===== src/rtl/hub75_pkg.sv =====
// Shared types and sizing helpers for the HUB75 scan engine.
package hub75_pkg;

    localparam int LANE_BITS = 3;

    typedef enum logic [2:0] {
        ST_IDLE,
        ST_SHIFT,
        ST_BLANK,
        ST_LATCH,
        ST_DISPLAY
    } scan_state_t;

    // Counter/address width for n distinct values, never narrower than one bit.
    function automatic int width_of(input int n);
        return (n <= 2) ? 1 : $clog2(n);
    endfunction

endpackage


===== src/rtl/bcm_display_timer.sv =====
// Bitplane on-time counter: loads BASE_TICKS<<plane and counts down to zero.
module bcm_display_timer
    import hub75_pkg::*;
#(
    parameter int BIT_DEPTH  = 6,
    parameter int BASE_TICKS = 4
) (
    input  logic                           clk_in,
    input  logic                           reset,
    input  logic                           load,
    input  logic [width_of(BIT_DEPTH)-1:0] plane,
    output logic                           last,
    output logic                           expired
);

    localparam int CNT_W = $clog2(BASE_TICKS << (BIT_DEPTH - 1)) + 1;

    logic [CNT_W-1:0] cnt;

    always_ff @(posedge clk_in or negedge reset) begin
        if (!reset) begin
            cnt <= '0;
        end else if (load) begin
            cnt <= CNT_W'(BASE_TICKS) << plane;
        end else if (cnt != '0) begin
            cnt <= cnt - CNT_W'(1);
        end
    end

    assign last    = (cnt == CNT_W'(1));
    assign expired = (cnt == '0);

endmodule


===== src/rtl/hub75_scan_engine.sv =====
// HUB75 scanner: column shift, row latch and BCM output-enable sequencing,
// with optional shifting of the next bitplane while the current one is lit.
module hub75_scan_engine
    import hub75_pkg::*;
#(
    parameter int COLUMNS      = 64,
    parameter int SCAN_ROWS    = 16,
    parameter int BIT_DEPTH    = 6,
    parameter int LANES        = 2,
    parameter int BASE_TICKS   = 4,
    parameter int LATCH_CYCLES = 1,
    parameter int OVERLAP      = 0
) (
    input  logic                           clk_in,
    input  logic                           reset,
    input  logic                           enable,
    input  logic [BIT_DEPTH-1:0]           brightness_enable,
    output logic                           pixel_request,
    output logic [width_of(COLUMNS)-1:0]   column_address,
    output logic [width_of(SCAN_ROWS)-1:0] row_address,
    output logic [width_of(BIT_DEPTH)-1:0] bitplane,
    input  logic [LANE_BITS*LANES-1:0]     pixel_data,
    output logic [LANE_BITS*LANES-1:0]     rgb_out,
    output logic                           clk_pixel,
    output logic                           row_latch,
    output logic                           output_enable,
    output logic [width_of(SCAN_ROWS)-1:0] row_address_active,
    output logic                           frame_start
);

    localparam int COL_W  = width_of(COLUMNS);
    localparam int ROW_W  = width_of(SCAN_ROWS);
    localparam int PL_W   = width_of(BIT_DEPTH);
    localparam int K_LAST = 2 * COLUMNS + 1;
    localparam int K_W    = width_of(2 * COLUMNS + 2);
    localparam int LC_W   = width_of(LATCH_CYCLES);
    localparam int RGB_W  = LANE_BITS * LANES;

    scan_state_t      state, state_nxt;
    logic [K_W-1:0]   shift_k;
    logic             shift_done;
    logic [ROW_W-1:0] row_q, act_row_q;
    logic [PL_W-1:0]  plane_q, disp_plane_q;
    logic [LC_W-1:0]  latch_cnt;
    logic [RGB_W-1:0] rgb_q;
    logic             clk_pix_q;

    logic shifting, k_last, shift_fin, disp_last, disp_expired, disp_fin;
    logic latch_last, latch_end;

    bcm_display_timer #(
        .BIT_DEPTH (BIT_DEPTH),
        .BASE_TICKS(BASE_TICKS)
    ) u_timer (
        .clk_in (clk_in),
        .reset  (reset),
        .load   (latch_end),
        .plane  (plane_q),
        .last   (disp_last),
        .expired(disp_expired)
    );

    always_comb begin
        // In overlap mode the shift side runs behind the lit plane until it completes.
        shifting   = (state == ST_SHIFT) ||
                     ((OVERLAP != 0) && (state == ST_DISPLAY) && !shift_done);
        k_last     = (shift_k == K_W'(K_LAST));
        shift_fin  = shift_done || (shifting && k_last);
        disp_fin   = disp_last || disp_expired;
        latch_last = (latch_cnt == LC_W'(LATCH_CYCLES - 1));
        latch_end  = (state == ST_LATCH) && latch_last;
    end

    always_comb begin
        state_nxt = state;
        unique case (state)
            ST_IDLE:    if (enable) state_nxt = ST_SHIFT;
            ST_SHIFT:   if (k_last) state_nxt = ST_BLANK;
            ST_BLANK:   state_nxt = ST_LATCH;
            ST_LATCH:   if (latch_last) state_nxt = ST_DISPLAY;
            ST_DISPLAY: begin
                if (disp_fin) begin
                    if (!enable)           state_nxt = ST_IDLE;
                    else if (OVERLAP == 0) state_nxt = ST_SHIFT;
                    else if (shift_fin)    state_nxt = ST_BLANK;
                end
            end
            default:    state_nxt = ST_IDLE;
        endcase
    end

    always_ff @(posedge clk_in or negedge reset) begin
        if (!reset) begin
            state        <= ST_IDLE;
            shift_k      <= '0;
            shift_done   <= 1'b0;
            row_q        <= '0;
            plane_q      <= '0;
            disp_plane_q <= '0;
            act_row_q    <= '0;
            latch_cnt    <= '0;
            rgb_q        <= '0;
            clk_pix_q    <= 1'b0;
        end else begin
            state     <= state_nxt;
            // Even k>=2 means data went out last cycle; raise the panel clock now.
            clk_pix_q <= shifting && !shift_k[0] && (shift_k != '0);

            if (state == ST_LATCH) latch_cnt <= latch_cnt + LC_W'(1);
            else                   latch_cnt <= '0;

            if ((state == ST_LATCH) && (latch_cnt == '0)) act_row_q <= row_q;

            if (shifting && shift_k[0] && !k_last) rgb_q <= pixel_data;

            if (shifting) begin
                if (k_last) begin
                    shift_k    <= '0;
                    shift_done <= (state == ST_DISPLAY);
                end else begin
                    shift_k <= shift_k + K_W'(1);
                end
            end

            // Hand the shifted plane to the display side and step to the next one.
            if (latch_end) begin
                shift_k      <= '0;
                shift_done   <= 1'b0;
                disp_plane_q <= plane_q;
                if (plane_q == PL_W'(BIT_DEPTH - 1)) begin
                    plane_q <= '0;
                    row_q   <= (row_q == ROW_W'(SCAN_ROWS - 1)) ? '0 : row_q + ROW_W'(1);
                end else begin
                    plane_q <= plane_q + PL_W'(1);
                end
            end

            if (state_nxt == ST_IDLE) begin
                shift_k    <= '0;
                shift_done <= 1'b0;
                row_q      <= '0;
                plane_q    <= '0;
                act_row_q  <= '0;
                rgb_q      <= '0;
                clk_pix_q  <= 1'b0;
            end
        end
    end

    assign pixel_request      = shifting && !shift_k[0] && (shift_k != K_W'(2 * COLUMNS));
    assign column_address     = COL_W'(shift_k >> 1);
    assign row_address        = row_q;
    assign bitplane           = plane_q;
    assign frame_start        = pixel_request && (shift_k == '0) && (row_q == '0) && (plane_q == '0);
    assign rgb_out            = rgb_q;
    assign clk_pixel          = clk_pix_q;
    assign row_latch          = (state == ST_LATCH);
    assign output_enable      = (state == ST_DISPLAY) && !disp_expired &&
                                brightness_enable[disp_plane_q];
    assign row_address_active = act_row_q;

endmodule


===== config.mk =====
export PLATFORM = ihp-sg13g2
export DESIGN_NAME = hub75_scan_engine
export DESIGN_NICKNAME = d
export VERILOG_FILES = /design/src/rtl/hub75_pkg.sv /design/src/rtl/bcm_display_timer.sv /design/src/rtl/hub75_scan_engine.sv
export SDC_FILE = /design/constraint.sdc
export NUM_CORES = 1
export LEC_CHECK = 0
export BUFFER_PORTS_ARGS = -buffer_cell sg13g2_buf_2
export CORE_ASPECT_RATIO = 1.25
export CORE_UTILIZATION = 40
export DETAILED_ROUTE_END_ITERATION = 8
export PLACE_DENSITY = 0.66
export SKIP_LAST_GASP = 1
export SLEW_MARGIN = 5
export SYNTH_ARGS = -nofsm -noshare
export SYNTH_HDL_FRONTEND = slang
export SYNTH_SLANG_ARGS = --single-unit

===== constraint.sdc =====
create_clock -name clk_in -period 3.95 [get_ports clk_in]
set_clock_uncertainty 0.15 [all_clocks]
set_input_delay 1.185 -clock clk_in [delete_from_list [all_inputs] [get_ports clk_in]]
set_output_delay 1.185 -clock clk_in [all_outputs]
set_load 0.05 [all_outputs]

==> impl_metrics.yaml <==
outcome:
  status: "finished clean"
detailed_routing:
  postRouteAntennaNets: 0
  viasPerCell: 5.74
  wirelength_mm: 6.66
  first_iter_violations: 80
  vias: 1606
  wl_per_cell_um: 23.8
  firstDrtPassIters: 4
  route.detailed.drc: 0
clocking:
  cts_buffer_depth: 2
  cts_sinks: 41
  cts_tree: "built"
  cts-buffers-inserted: 9
  ctsResizeCount: 0
  cts-htree-levels: 3
  clk-insertion-delay-late_ns: 0.22
  hold_buffers: 0
  postCtsSetupBuffers: 0
  clock-root-buffer: "buf_4"
  clk_pin_slew_ns: 0.04
yosys:
  synth_comb_area_leader: "simple AND/OR/NAND/NOR gates"
  synth_top_area_share: 0.508
  synthTopCellsByArea: "dfrbpq_1 (51%), mux2_1 (5.5%), nand2_1 (4.8%), o21ai_1 (3.4%), nor2_1 (2.6%)"
  syn_inst: 220
  synth_area_per_cell_um2: 18.0
  ys_warn_count: 1
  ys_ff_latch: 41
  synth-compound-area-share: 0.0840
  synthDistinctLibCells: 36
  synthSimpleGateAreaFrac: 0.244
  synth_area_mm2: 0.00395
  synth_mux_area_frac: 0.0698
  yosys_most_used_dff: "dfrbpq_1"
  synth-xor-area-share: 0.0330
  yosysTopAreaCell: "dfrbpq_1"
  ys_seq_area_frac: 0.508
  synth_nets: 235
worst_setup_path:
  cp.arrival_ns: 1.85
  cp_max_fo: 1
  critPathKind: "in -> out"
  worst_setup_path_start_kind: "input pin"
  crit_required_ns: 2.61
  crit_path_end_kind: "output pin"
power_and_ir_drop:
  p_per_area_mw_per_mm2: 170
  totalPowerFinal_mw: 0.750
  ir_worst_vdd_uv: 2380
  leakage_nw: 349
layout:
  layout_commonest_cell: "buf_2"
  synthToLayoutAreaGrowth_pct: 11.8
  final_cells: 280
  final_util: 0.457
  final_cell_mix: "buf_2 (42), dfrbpq_1 (41), nand2_1 (26)"
  final_nets: 290
  diodes: 0
  drive_above_1_share: 0.271
placed_design:
  gp_congestion: 0.503
  io_buffers: 42
  dpl_worst_slack_ns: 0.756
  dpl.hpwl_mm: 5.27
  dp_cells: 264
global_route:
  grt_usage: 0.0530
  first_global_vias: 1685
  grt_pass1_wl_mm: 10.8
  grt_overflow: 0
  grt_max_degree: 9
  antenna_found_initial: 0
timing:
  rsz0062_at_grt: "no"
  setup_tns_ns: 0
  slew_headroom: 0.870
  worst_slack_ns: 0.768
  finalMaxSlewViolations: 0
  fanout_violations: 0
  timing.fmax_mhz: 314
  period_minus_slack_ns: 3.18
  setup_viol: 0
  tightest_slew_ns: 0.326
  final.period_utilization: 0.805
  hold_viol: 0
floorplan:
  pin_count: 43
  dieArea_mm2: 0.0181
  fp.coreArea_mm2: 0.00968
  nWellTaps: 0
  start_util: 0.408
  dieHeight_um: 146
  rows: 29
  die_w_um: 124
worst_hold_path:
  hp-class: "reg -> reg"
flow_run:
  drv_cap: 0
final timing paths:
path / from / endpoint / slack [ns] / cells past startpoint
hold / removal: u_timer.cnt[0] / u_timer.cnt[0] / 0.15 / 1
setup reg to reg: u_timer.cnt[4] / row_address[0] / 2.12 / 7
max in group asynchronous: reset / bitplane[2] / 1.91 / 4
min in group asynchronous: reset / clk_pixel / 1.00 / 1
setup / recovery: brightness_enable[4] / output_enable / 0.77 / 7
hold reg to reg: u_timer.cnt[0] / u_timer.cnt[0] / 0.15 / 1
synth_stat cells (5+ instances only):
cell type  number
dfrbpq_1       41
nand2_1        26
o21ai_1        15
nor2_1         14
mux2_1         12
nor3_1         10
buf_1           8
inv_1           8
nand3_1         7
nor2b_1         7
a21oi_2         6
nor2b_2         6
a21oi_1         5
nor2_2          5
nor4_1          5
xor2_1          5
report_power, final:
part | switching [mW] | internal (mW) | total [mW]
Clock | 0.0948 | 0.0890 | 0.184
Combinational | 0.0134 | 0.00998 | 0.0234
Sequential | 0.000960 | 0.542 | 0.543
registers in the layout, summed over array words and instances, names as in the netlist:
register and count:
latch_cnt 1, disp_plane_q 3, row_address_active 4, state 3
clk_pixel 1, u_timer.cnt 8, shift_k 8, bitplane 3
rgb_out 6, row_address 4
per-layer routing:
metal   wire length (um)  vias up  GRT usage
Metal1                 -      896          -
Metal2              4080      687      0.152
Metal3              2520       21     0.0710
Metal4                58        2          0
Metal5                 6        -          0
worst max-delay path, cell delays in order:
cell and delay (ns):
buf_2 0.05, mux2_1 0.09, nand2b_1 0.06, a22oi_1 0.09
o21ai_1 0.10, nor3_1 0.10, buf_2 0.17
per-stage QoR:
stage | hold slack, ns | area, um2
final | 0.147 | 4420
after CTS | 0.147 | 4420
after floorplan | 0.107 | 3950
after detailed placement | 0.136 | 4250
after global placement | 0.128 | 4250
after global routing | 0.170 | 4420
cell type report:
| type | count | area, um2 |
|---|---|---|
| inverter | 9 | 50.8 |
| timing repair buffer | 57 | 490 |
| clock buffer | 9 | 131 |
| fill | 595 | 5260 |
| sequential | 41 | 2010 |
| clock inverter | 7 | 38.1 |
| multi-input combinational | 157 | 1700 |
cells by family after synthesis:
kind of cell	Yosys count
muxes	14
DFF	41
and+or+nand+nor	103
buffers and inverters	22
xor gates and xnor gates	9
AOI/OAI and AO/OA	31
Power figures use the tool's default switching activity.
